File: src/rtl/uart_text_cmd_parser.sv
// UART byte-stream to text/colour buffer command parser with ESC sequences.
// Optional echo path to UART TX enabled by defining UART_TEXT_CMD_PARSER_ECHO_EN.
module uart_text_cmd_parser #(
    parameter int MAX_CHARS = 8,
    parameter int IDX_W     = $clog2(MAX_CHARS)
) (
    input  logic             clk,
    input  logic             reset,
    input  logic [2:0]       num_chars,
    input  logic [3:0]       rnd_color,
    input  logic [7:0]       in_data,
    input  logic             in_valid,
    output logic             in_ready,
    output logic             wr_en,
    output logic [IDX_W-1:0] wr_addr,
    output logic [7:0]       wr_char,
    output logic [3:0]       wr_color,
    output logic [IDX_W-1:0] cursor,
    output logic [7:0]       echo_data,
    output logic             echo_valid,
    input  logic             echo_ready
);

    typedef enum logic [2:0] {IDLE, ESC, ARG_POS, ARG_COL, CLEAR} state_t;

    state_t           state, state_d;
    logic [IDX_W-1:0] cursor_d, clr_cnt, clr_cnt_d, wr_addr_d;
    logic [IDX_W-1:0] cursor_next, arg_pos;
    logic             wr_en_d, rand_mode, rand_mode_d;
    logic [7:0]       wr_char_d;
    logic [3:0]       wr_color_d, fixed_color, fixed_color_d;
    logic             echo_stall, xfer;

    assign in_ready    = !reset && (state != CLEAR) && !echo_stall;
    assign xfer        = in_valid && in_ready;
    assign arg_pos     = in_data[IDX_W-1:0];
    // Same wrap rule as the refresh engine: last used cell is num_chars.
    assign cursor_next = (int'(cursor) < int'(num_chars)) ? cursor + IDX_W'(1) : '0;

    always_comb begin
        // NOTE: every comb output gets a default first so no path can infer a latch.
        state_d       = state;
        cursor_d      = cursor;
        clr_cnt_d     = clr_cnt;
        fixed_color_d = fixed_color;
        rand_mode_d   = rand_mode;
        wr_en_d       = 1'b0;
        wr_addr_d     = wr_addr;
        wr_char_d     = wr_char;
        wr_color_d    = wr_color;

        unique case (state)
            IDLE: if (xfer) begin
                if (in_data >= 8'h20 && in_data <= 8'h7E) begin
                    wr_en_d    = 1'b1;
                    wr_addr_d  = cursor;
                    wr_char_d  = in_data;
                    wr_color_d = rand_mode ? rnd_color : fixed_color;
                    cursor_d   = cursor_next;
                end else if (in_data == 8'h0D) begin
                    cursor_d = '0;
                end else if (in_data == 8'h1B) begin
                    state_d = ESC;
                end
            end
            ESC: if (xfer) begin
                state_d = IDLE;
                case (in_data)
                    8'h43: begin
                        // Cell 0 is written on the 'C' edge so the clear starts immediately.
                        state_d    = CLEAR;
                        wr_en_d    = 1'b1;
                        wr_addr_d  = '0;
                        wr_char_d  = 8'h00;
                        wr_color_d = 4'h0;
                        clr_cnt_d  = IDX_W'(1);
                    end
                    8'h50:   state_d = ARG_POS;
                    8'h4B:   state_d = ARG_COL;
                    8'h52:   rand_mode_d = 1'b1;
                    default: ;
                endcase
            end
            ARG_POS: if (xfer) begin
                cursor_d = (int'(arg_pos) <= int'(num_chars)) ? arg_pos : '0;
                state_d  = IDLE;
            end
            ARG_COL: if (xfer) begin
                fixed_color_d = in_data[3:0];
                rand_mode_d   = 1'b0;
                state_d       = IDLE;
            end
            CLEAR: begin
                // clr_cnt wraps to zero once the last cell has been issued.
                if (clr_cnt == '0) begin
                    cursor_d = '0;
                    state_d  = IDLE;
                end else begin
                    wr_en_d    = 1'b1;
                    wr_addr_d  = clr_cnt;
                    wr_char_d  = 8'h00;
                    wr_color_d = 4'h0;
                    clr_cnt_d  = clr_cnt + IDX_W'(1);
                end
            end
            default: state_d = IDLE;
        endcase
    end

    always_ff @(posedge clk) begin
        // NOTE: sequential state uses non-blocking assignments so all registers update together.
        if (reset) begin
            state       <= IDLE;
            cursor      <= '0;
            clr_cnt     <= '0;
            fixed_color <= 4'h0;
            rand_mode   <= 1'b1;
            wr_en       <= 1'b0;
            wr_addr     <= '0;
            wr_char     <= 8'h00;
            wr_color    <= 4'h0;
        end else begin
            state       <= state_d;
            cursor      <= cursor_d;
            clr_cnt     <= clr_cnt_d;
            fixed_color <= fixed_color_d;
            rand_mode   <= rand_mode_d;
            wr_en       <= wr_en_d;
            wr_addr     <= wr_addr_d;
            wr_char     <= wr_char_d;
            wr_color    <= wr_color_d;
        end
    end

`ifdef UART_TEXT_CMD_PARSER_ECHO_EN
    // Single-entry echo buffer; input stalls rather than dropping a byte.
    assign echo_stall = echo_valid && !echo_ready;

    always_ff @(posedge clk) begin
        if (reset) begin
            echo_valid <= 1'b0;
            echo_data  <= 8'h00;
        end else if (xfer) begin
            echo_valid <= 1'b1;
            echo_data  <= in_data;
        end else if (echo_ready) begin
            echo_valid <= 1'b0;
        end
    end
`else
    logic unused_echo_ready;
    assign unused_echo_ready = echo_ready;
    assign echo_stall        = 1'b0;
    assign echo_valid        = 1'b0;
    assign echo_data         = 8'h00;
`endif

endmodule
File: config.mk
export PLATFORM = ihp-sg13g2
export DESIGN_NAME = uart_text_cmd_parser
export DESIGN_NICKNAME = d
export VERILOG_FILES = /design/src/rtl/uart_text_cmd_parser.sv
export SDC_FILE = /design/constraint.sdc
export NUM_CORES = 1
export LEC_CHECK = 0
export ABC_AREA = 1
export BUFFER_PORTS_ARGS = -buffer_cell sg13g2_buf_2
export CELL_PAD_IN_SITES_DETAIL_PLACEMENT = 0
export CELL_PAD_IN_SITES_GLOBAL_PLACEMENT = 1
export CORE_UTILIZATION = 37
export CTS_CLUSTER_SIZE = 6
export DETAILED_ROUTE_END_ITERATION = 10
export PLACE_DENSITY_LB_ADDON = 0.05
export SYNTH_ARGS = -nofsm -noshare
export SYNTH_HDL_FRONTEND = slang
export SYNTH_SLANG_ARGS = --single-unit
File: constraint.sdc
create_clock -name clk -period 1.1 [get_ports clk]
set_input_delay 0.165 -clock clk [delete_from_list [all_inputs] [get_ports clk]]
set_output_delay 0.165 -clock clk [all_outputs]
set_load 0.1 [all_outputs]
==> results.cfg, run 1 <==
[floorplan]
coreArea_sq_um = 9300
start_util = 0.390
io_pins = 48
chipWidth_microns = 134
taps = 0
die_y_microns = 134
die_area_sq_um = 18000
rows = 25

[global_route]
grt_max_degree = 9
grt_usage = 0.0634
antenna_found_initial = 0
grt_pass1_wl_mm = 12.4
grt_pass1_vias = 2091
overflow = 0

[clocking]
clock-root-buffer = buf_4
clk_latency_ns = 0.23
htree_levels = 3
numCtsBuffers = 9
cts_sinks = 30
postCtsHoldBufs = 0
cts_tree = done
clock_path_buffers = 2
path_clk_slew_ns = 0.04

[sta]
drv_slew = 0
finalClockSkew_ns = 0.00665
drv_fanout = 0
hold_viol = 0
setup_tns_ns = 0
rsz0062_at_grt = true
finalSetupViolCount = 0
clock.fmax_mhz = 922
fin_crit_sh = 0.986
worstMarginPinSlew_ns = 0.231
fin_ws_ns = 0.0151
min_period_ns = 1.08
max_slew_margin = 0.908

[layout]
utilization = 0.549
n_antenna_cell = 0
area_growth_syn_to_layout_pct = 40.8
drive_gt1_frac = 0.301
nets = 446

[pwr]
p_switching_w = 0.000627
swShare = 0.240
pwr-share-seq = 0.580
ir_worst_vdd_mv = 5.61
power_w = 0.00262
p_clk_frac = 0.252
powerDensity_nw_per_um2 = 513
power.share.combinational = 0.169
leakage_nw = 280
p_int_w = 0.00199

[worst_setup_path]
rr_endpoint = wr_color[2]
reg2reg_slack_ns = 0.02
crit_arrival_ns = 0.92
r2r_start = state[2]
cp_max_fo = 5
crit_type = flip-flop to output port
required_ns = 0.94
crit_path_end_kind = output port
start_kind = flip-flop
worst-r2r-cell-count = 11

[placed_design]
io_buffer_count = 37
place_hpwl_mm = 6.31
gp_congestion = 0.494
post-place-ws_ns = -0.111

[yosys]
synth_compound_area_frac = 0.0765
synth_warnings = 1
synth_comb_area_leader = simple AND/OR/NAND/NOR gates
synth.area.mux_share = 0
yosysTopAreaCellShare = 0.405
yosys.area_share.simple = 0.406
synth_area_per_cell_sq_um = 12.6
synth_area_sq_um = 3630
yosysMostFrequentCell = nand2_1
synth_ff_type = dfrbpq_1
yosys-top-cells-count = 69 x nand2_1, 44 x nor2_1, 30 x dfrbpq_1
synth_cells = 288
yosys.area.top_type = dfrbpq_1
synth_cell_type_count = 27
synth_area_leaders = dfrbpq_1 41%, nand2_1 14%, nor2_1 8.8%
ys_ff_latch = 30
ys_seq_area_frac = 0.405
synth-xor-area-share = 0.0120

[min_path]
worstHoldPathCells = 2
min_to = state[1]
min_from = reset
min_path_type = input port to flip-flop

[detailed_routing]
avgViaCountPerCell = 4.71
drc = 0
routed_wl_mm = 7.93
ant_nets = 0
detail_route.wl_per_cell_microns = 18.4
drt_iter0_markers = 97
num_vias = 2034
drtPass1Iterations = 4

[flow_run]
maxCapViolations = 0

[run_status]
outcome = completed
==> sequential cells by signal, summed over array words and instances, names as in the netlist <==
name	count
wr_char	8
fixed_color	4
wr_color	4
clr_cnt	3
cursor	3
state	3
wr_addr	3
rand_mode	1
wr_en	1
==> cell families (layout without fill, tap and decap cells) <==
group,after synthesis,after routing
AOI/OAI and AO/OA,30,30
xor gates and xnor gates,3,3
other,2,39
and+or+nand+nor,175,175
DFF,30,30
buffers and inverters,48,155
==> per-layer routing <==
metal	wire length, microns	up-vias	part of all wire	GRT usage
Metal4	102	0	0.013	0
Metal3	3590	31	0.45	0.107
Metal5	0	-	0	0
Metal2	4240	845	0.53	0.152
Metal1	-	1158	-	-
==> timing repair <==
| action | CTS | global route |
|---|---|---|
| endpoints found under the setup margin | 15 | 24 |
| setup buffers | 3 | 4 |
| resized for setup | 11 | 41 |
| pin swaps | 2 | 16 |
| gates cloned | 0 | 0 |
==> worst max-delay path: stages (launching register included) <==
cell	delay [ns]
dfrbpq_2	0.22
nor3_2	0.12
buf_2	0.12
buf_2	0.09
nor2_2	0.04
buf_8	0.11
==> placed cells by master (no fill, tap or decap) <==
cell type,instances
buf_1,60
o21ai_1,13
nor3_2,8
buf_8,5
nor2b_2,3
nor3_1,4
nand4_1,5
nand3_1,8
nand3b_1,1
buf_4,10
nor2_1,33
buf_2,44
dfrbpq_2,4
tiehi,30
nand2_1,55
tielo,9
inv_2,4
nor2b_1,3
a22oi_1,3
nand2b_1,6
nor2_2,17
xnor2_1,3
and3_1,1
buf_16,3
inv_4,1
a21oi_1,14
dfrbpq_1,26
nand2_2,31
inv_1,28
==> cell type report <==
cell class / count / area (sq um)
inverters: 31 / 181
clock buffers: 14 / 167
fillers: 590 / 4190
clock inverters: 2 / 10.9
repair buffers: 108 / 1070
flip-flops and latches: 30 / 1480
multi-input cells: 208 / 1920
tie cells: 39 / 283
==> worst max path at each step <==
stage                     startpoint           to  cells past startpoint  slack [ns]
after global routing        state[2]  wr_color[2]                     10       -0.06
after global placement      state[1]   wr_char[0]                      8       -0.08
after CTS                   state[2]   wr_char[0]                     11       0.003
after detailed placement    state[1]   wr_char[0]                      8       -0.11
after floorplan             state[2]   wr_addr[1]                      9       -0.01
final                       state[1]     in_ready                      5        0.02
==> power by group through the flow <==
stage          registers [W]  logic [W]  clock network, W
2_1_floorplan        0.00163   0.000205                 0
3_3_place_gp         0.00153   0.000404                 0
3_5_place_dp         0.00153   0.000405                 0
4_1_cts              0.00152   0.000413          0.000687
5_1_grt              0.00152   0.000476          0.000745
6_report             0.00152   0.000441          0.000659
==> through the flow <==
stage	area (sq um)	hold slack, ns	instances
6_report	5110	0.0882	432
5_1_grt	5110	0.0651	432
4_1_cts	4860	0.0773	429
2_1_floorplan	3900	0.271	325
3_5_place_dp	4590	0.280	410
3_3_place_gp	4590	0.277	410
Power figures use the tool's default switching activity.
==> inputs of run 2 (changes only) <==
CORE_MARGIN = 20   (was default)
SETUP_SLACK_MARGIN = 0.5   (was default)
==> results.cfg, run 2 (same netlist as run 1, synthesis figures left out) <==
[worst_setup_path]
crit_type = flip-flop to flip-flop
cp_common_cell = nand2_2
worst-r2r-cell-count = 12
required_ns = 1.21
cp_cell_sequence = buf_1 > nor3_2 > nand2_1 > nor2_2 > nand2_2 > nand3_1 > buf_4 > buf_16 > buf_8 > nand2_2 > nand2_2 > nor2_2
crit_path_end_kind = flip-flop
max_stage_delay_ns = 0.21
crit_arrival_ns = 1.30
start_kind = flip-flop
critical_path.slowest_cell = dfrbpq_2
cp_max_fo = 8

[detailed_routing]
ant_nets = 0
drt_iter0_markers = 86
avgViaCountPerCell = 4.64
drtPass1Iterations = 4
routed_wl_mm = 8.80
num_vias = 2122
drc = 0
detail_route.wl_per_cell_microns = 19.3

[clocking]
htree_levels = 3
cts_tree = done
clock-root-buffer = buf_4
numCtsBuffers = 9
path_clk_slew_ns = 0.05
postCtsHoldBufs = 0
cts_sinks = 30
clock_path_buffers = 2
clk_latency_ns = 0.23

[layout]
drive_gt1_frac = 0.361
nets = 471
final_common_cell = buf_1
largest_register = wr_char
largest_reg_flops = 8
largestRegisters = wr_char: 8 flops, fixed_color: 4 flops, wr_color: 4 flops
layout.cells.most_common_list = 73 x buf_1, 58 x nand2_1, 33 x buf_2
area_growth_syn_to_layout_pct = 67.0
n_antenna_cell = 0
fillCellCount = 509

[sta]
fin_ws_ns = -0.0910
finalSetupViolCount = 16
drv_fanout = 0
hold_viol = 0
fin_crit_sh = 1.08
min_period_ns = 1.19
rsz0062_at_grt = true
drv_slew = 0
worstMarginPinSlew_ns = 0.206
finalClockSkew_ns = 0.0124
setup_tns_ns = -0.942
clock.fmax_mhz = 840
max_slew_margin = 0.918
whs_ns = 0.250

[global_route]
overflow = 0
grt_pass1_vias = 2258
grt_max_degree = 9
antenna_found_initial = 0
grt_usage = 0.0632
grt_pass1_wl_mm = 13.5

[pwr]
powerDensity_nw_per_um2 = 451
ir_worst_vdd_mv = 6.67
leakage_nw = 253

[min_path]
min_path_type = input port to flip-flop
worstHoldPathCells = 5

[flow_run]
maxCapViolations = 0

[floorplan]
start_util = 0.390
chipWidth_microns = 139
taps = 0
die_y_microns = 139
die_area_sq_um = 19300
rows = 25
coreArea_sq_um = 9300
io_pins = 48

[run_status]
violations = setup timing
outcome = finished, violations left

[placed_design]
io_buffer_count = 37
gp_congestion = 0.505
place_hpwl_mm = 6.32
==> run 2: path summary, 6_finish.rpt <==
kind | from | slack, ns | to
max | state[2] | -0.09 | wr_color[2]
min | reset | 0.25 | cursor[1]
max reg2reg | state[2] | -0.09 | wr_color[2]
min reg2reg | fixed_color[0] | 0.30 | fixed_color[0]
==> run 2: through the flow <==
step	cell area, sq um	setup WS, ns	instances	utilization	total power, W
final	6060	-0.0910	457	0.652	0.00273
after global placement	4610	-0.0715	409	0.496	0.00194
after global routing	6060	-0.175	457	0.652	0.00283
after detailed placement	4610	-0.0862	409	0.496	0.00194
after floorplan	3920	-0.0100	325	-	0.00184
after CTS	5800	-0.0293	445	0.624	0.00274
==> run 2: timing repair <==
item,4_1_cts,5_1_grt
gates cloned,0,0
setup endpoints to repair,50,50
setup buffers,20,12
gates resized for setup,106,32
pin swaps,14,15
==> run 2: worst max-delay path, delay by kind of cell (launching register included) <==
| kind | cells | cell delay, ns |
|---|---|---|
| buffers and inverters | 4 | 0.35 |
| AND/OR/NAND/NOR | 8 | 0.51 |
| flip-flops | 1 | 0.21 |
==> run 2: area by class of cell <==
type                            instances  area [sq um]  share of cell area
Clock buffer                           14           167              0.0275
Clock inverter                          2          10.9             0.00180
Inverter                               31           181              0.0299
Multi-Input combinational cell        208          1960               0.323
Sequential cell                        30          1510               0.249
Tie cell                               39           283              0.0467
Timing Repair Buffer                  133          1950               0.322
==> run 2: layer usage <==
layer / up-vias / wire (microns) / GRT usage
Metal1: 1213 / - / -
Metal2: 899 / 5120 / 0.166
Metal3: 10 / 3620 / 0.0956
Metal4: 0 / 61 / 0
Metal5: - / 0 / 0
==> run 2: where the power goes <==
part           internal (W)  total (W)  switching (W)
combinational      0.000224   0.000541       0.000317
clock              0.000355   0.000650       0.000294
sequential          0.00152    0.00154      0.0000261
total               0.00209    0.00273       0.000637
==> inputs of run 3 (changes only) <==
SETUP_SLACK_MARGIN = 0.1   (was 0.5)
==> results.cfg, run 3 (same netlist as run 1, synthesis figures left out) <==
[run_status]
outcome = finished, violations left
violations = setup timing

[detailed_routing]
num_vias = 2081
ant_nets = 0
avgViaCountPerCell = 4.71
drtPass1Iterations = 4
drc = 0
drt_iter0_markers = 63
detail_route.wl_per_cell_microns = 18.4
routed_wl_mm = 8.14

[pwr]
p_clk_frac = 0.248
swShare = 0.235
pwr-share-seq = 0.583
powerDensity_nw_per_um2 = 496
p_int_w = 0.00199
ir_worst_vdd_mv = 6.22
p_switching_w = 0.000614
power.share.combinational = 0.169
leakage_nw = 274

[global_route]
grt_max_degree = 9
grt_pass1_wl_mm = 12.9
overflow = 0
grt_pass1_vias = 2211
antenna_found_initial = 0
grt_usage = 0.0586

[clocking]
clk_latency_ns = 0.22
cts_sinks = 30
cts_tree = done
htree_levels = 3
numCtsBuffers = 9
clock-root-buffer = buf_4
path_clk_slew_ns = 0.04
clock_path_buffers = 2
postCtsHoldBufs = 0

[worst_setup_path]
required_ns = 1.21
critical_path.slowest_cell = dfrbpq_2
max_stage_delay_ns = 0.21
start_kind = flip-flop
crit_type = flip-flop to flip-flop
cp_max_fo = 8
crit_path_end_kind = flip-flop
cp_common_cell = nand2_2
crit_arrival_ns = 1.24
cp_cell_sequence = buf_1 > nor3_2 > nand2_1 > nor2_2 > nand2_2 > nand3_1 > buf_4 > buf_8 > nand2_2 > nor2b_2

[sta]
hold_viol = 0
fin_crit_sh = 1.03
finalSetupViolCount = 10
rsz0062_at_grt = true
worstMarginPinSlew_ns = 0.241
finalClockSkew_ns = 0.00705
drv_slew = 0
fin_ws_ns = -0.0291
clock.fmax_mhz = 886
max_slew_margin = 0.904
drv_fanout = 0
min_period_ns = 1.13

[layout]
drive_gt1_frac = 0.346
fin_cells = 442
design_area_sq_um = 5260
final_common_cell = buf_1
layout.cells.most_common_list = 64 x buf_1, 49 x nand2_1, 47 x buf_2
nets = 456
fillCellCount = 583
area_growth_syn_to_layout_pct = 44.9
largest_register = wr_char
largestRegisters = wr_char: 8 flops, fixed_color: 4 flops, wr_color: 4 flops
n_antenna_cell = 0
largest_reg_flops = 8

[floorplan]
io_pins = 48
taps = 0
coreArea_sq_um = 9300
die_y_microns = 139
start_util = 0.390
die_area_sq_um = 19300
rows = 25
chipWidth_microns = 139

[placed_design]
place_inst = 401
io_buffer_count = 37
dpl_cell_area_sq_um = 4570
gp_congestion = 0.491
place_hpwl_mm = 6.25

[flow_run]
maxCapViolations = 0

[min_path]
min_path_type = input port to flip-flop
[run 3: stage by stage]
stage	total power, W	hold slack [ns]	utilization	setup WS (ns)	setup TNS [ns]
3_5_place_dp	0.00195	0.278	0.491	-0.0803	-0.769
6_report	0.00261	0.128	0.565	-0.0291	-0.130
2_1_floorplan	0.00184	0.271	-	-0.0107	-0.0949
3_3_place_gp	0.00194	0.275	0.491	-0.0498	-0.383
4_1_cts	0.00263	0.112	0.549	0.0131	0
5_1_grt	0.00271	0.114	0.565	-0.0912	-1.30
[run 3: worst paths after layout]
check	start	end	slack (ns)	depth (start not counted)
worst max-delay path	state[1]	wr_addr[1]	-0.03	10
worst min-delay path	reset	state[2]	0.13	2
worst max register to register	state[1]	wr_addr[1]	-0.03	10
worst min register to register	wr_char[7]	wr_char[7]	0.29	1
[run 3: layout make-up]
cell class                 instances  area [sq um]  share of cell area
timing repair buffer             118          1160               0.221
multi-input combinational        208          1960               0.373
tie                               39           283              0.0538
sequential                        30          1480               0.282
clock buffer                      14           167              0.0318
clock inverter                     2          10.9             0.00207
inverter                          31           187              0.0356
[run 3: critical path: cells and delay by family, from the launching register on]
| family | cells | cell delay [ns] |
|---|---|---|
| AND/OR/NAND/NOR | 7 | 0.50 |
| buffers and inverters | 3 | 0.30 |
| flip-flops | 1 | 0.21 |
[run 3: what timing repair did]
action	4_1_cts	5_1_grt
setup buffers	19	6
endpoints found under the setup margin	28	31
pin swaps	25	10
resized for setup	49	21
[run 3: metal layers]
metal | wire length, microns | up-vias | global-route usage | part of all wire
Metal1 | - | 1188 | - | -
Metal2 | 4570 | 869 | 0.152 | 0.56
Metal3 | 3430 | 24 | 0.0903 | 0.42
Metal4 | 143 | 0 | 0 | 0.018
Metal5 | 0 | - | 0 | 0
[run 3: power by group through the flow]
| stage | sequential (W) | combinational (W) | clock [W] |
|---|---|---|---|
| 4_1_cts | 0.00152 | 0.000434 | 0.000673 |
| 5_1_grt | 0.00152 | 0.000476 | 0.000718 |
| 3_3_place_gp | 0.00154 | 0.000408 | 0 |
| 3_5_place_dp | 0.00154 | 0.000408 | 0 |
| 6_report | 0.00152 | 0.000441 | 0.000647 |
| 2_1_floorplan | 0.00163 | 0.000206 | 0 |
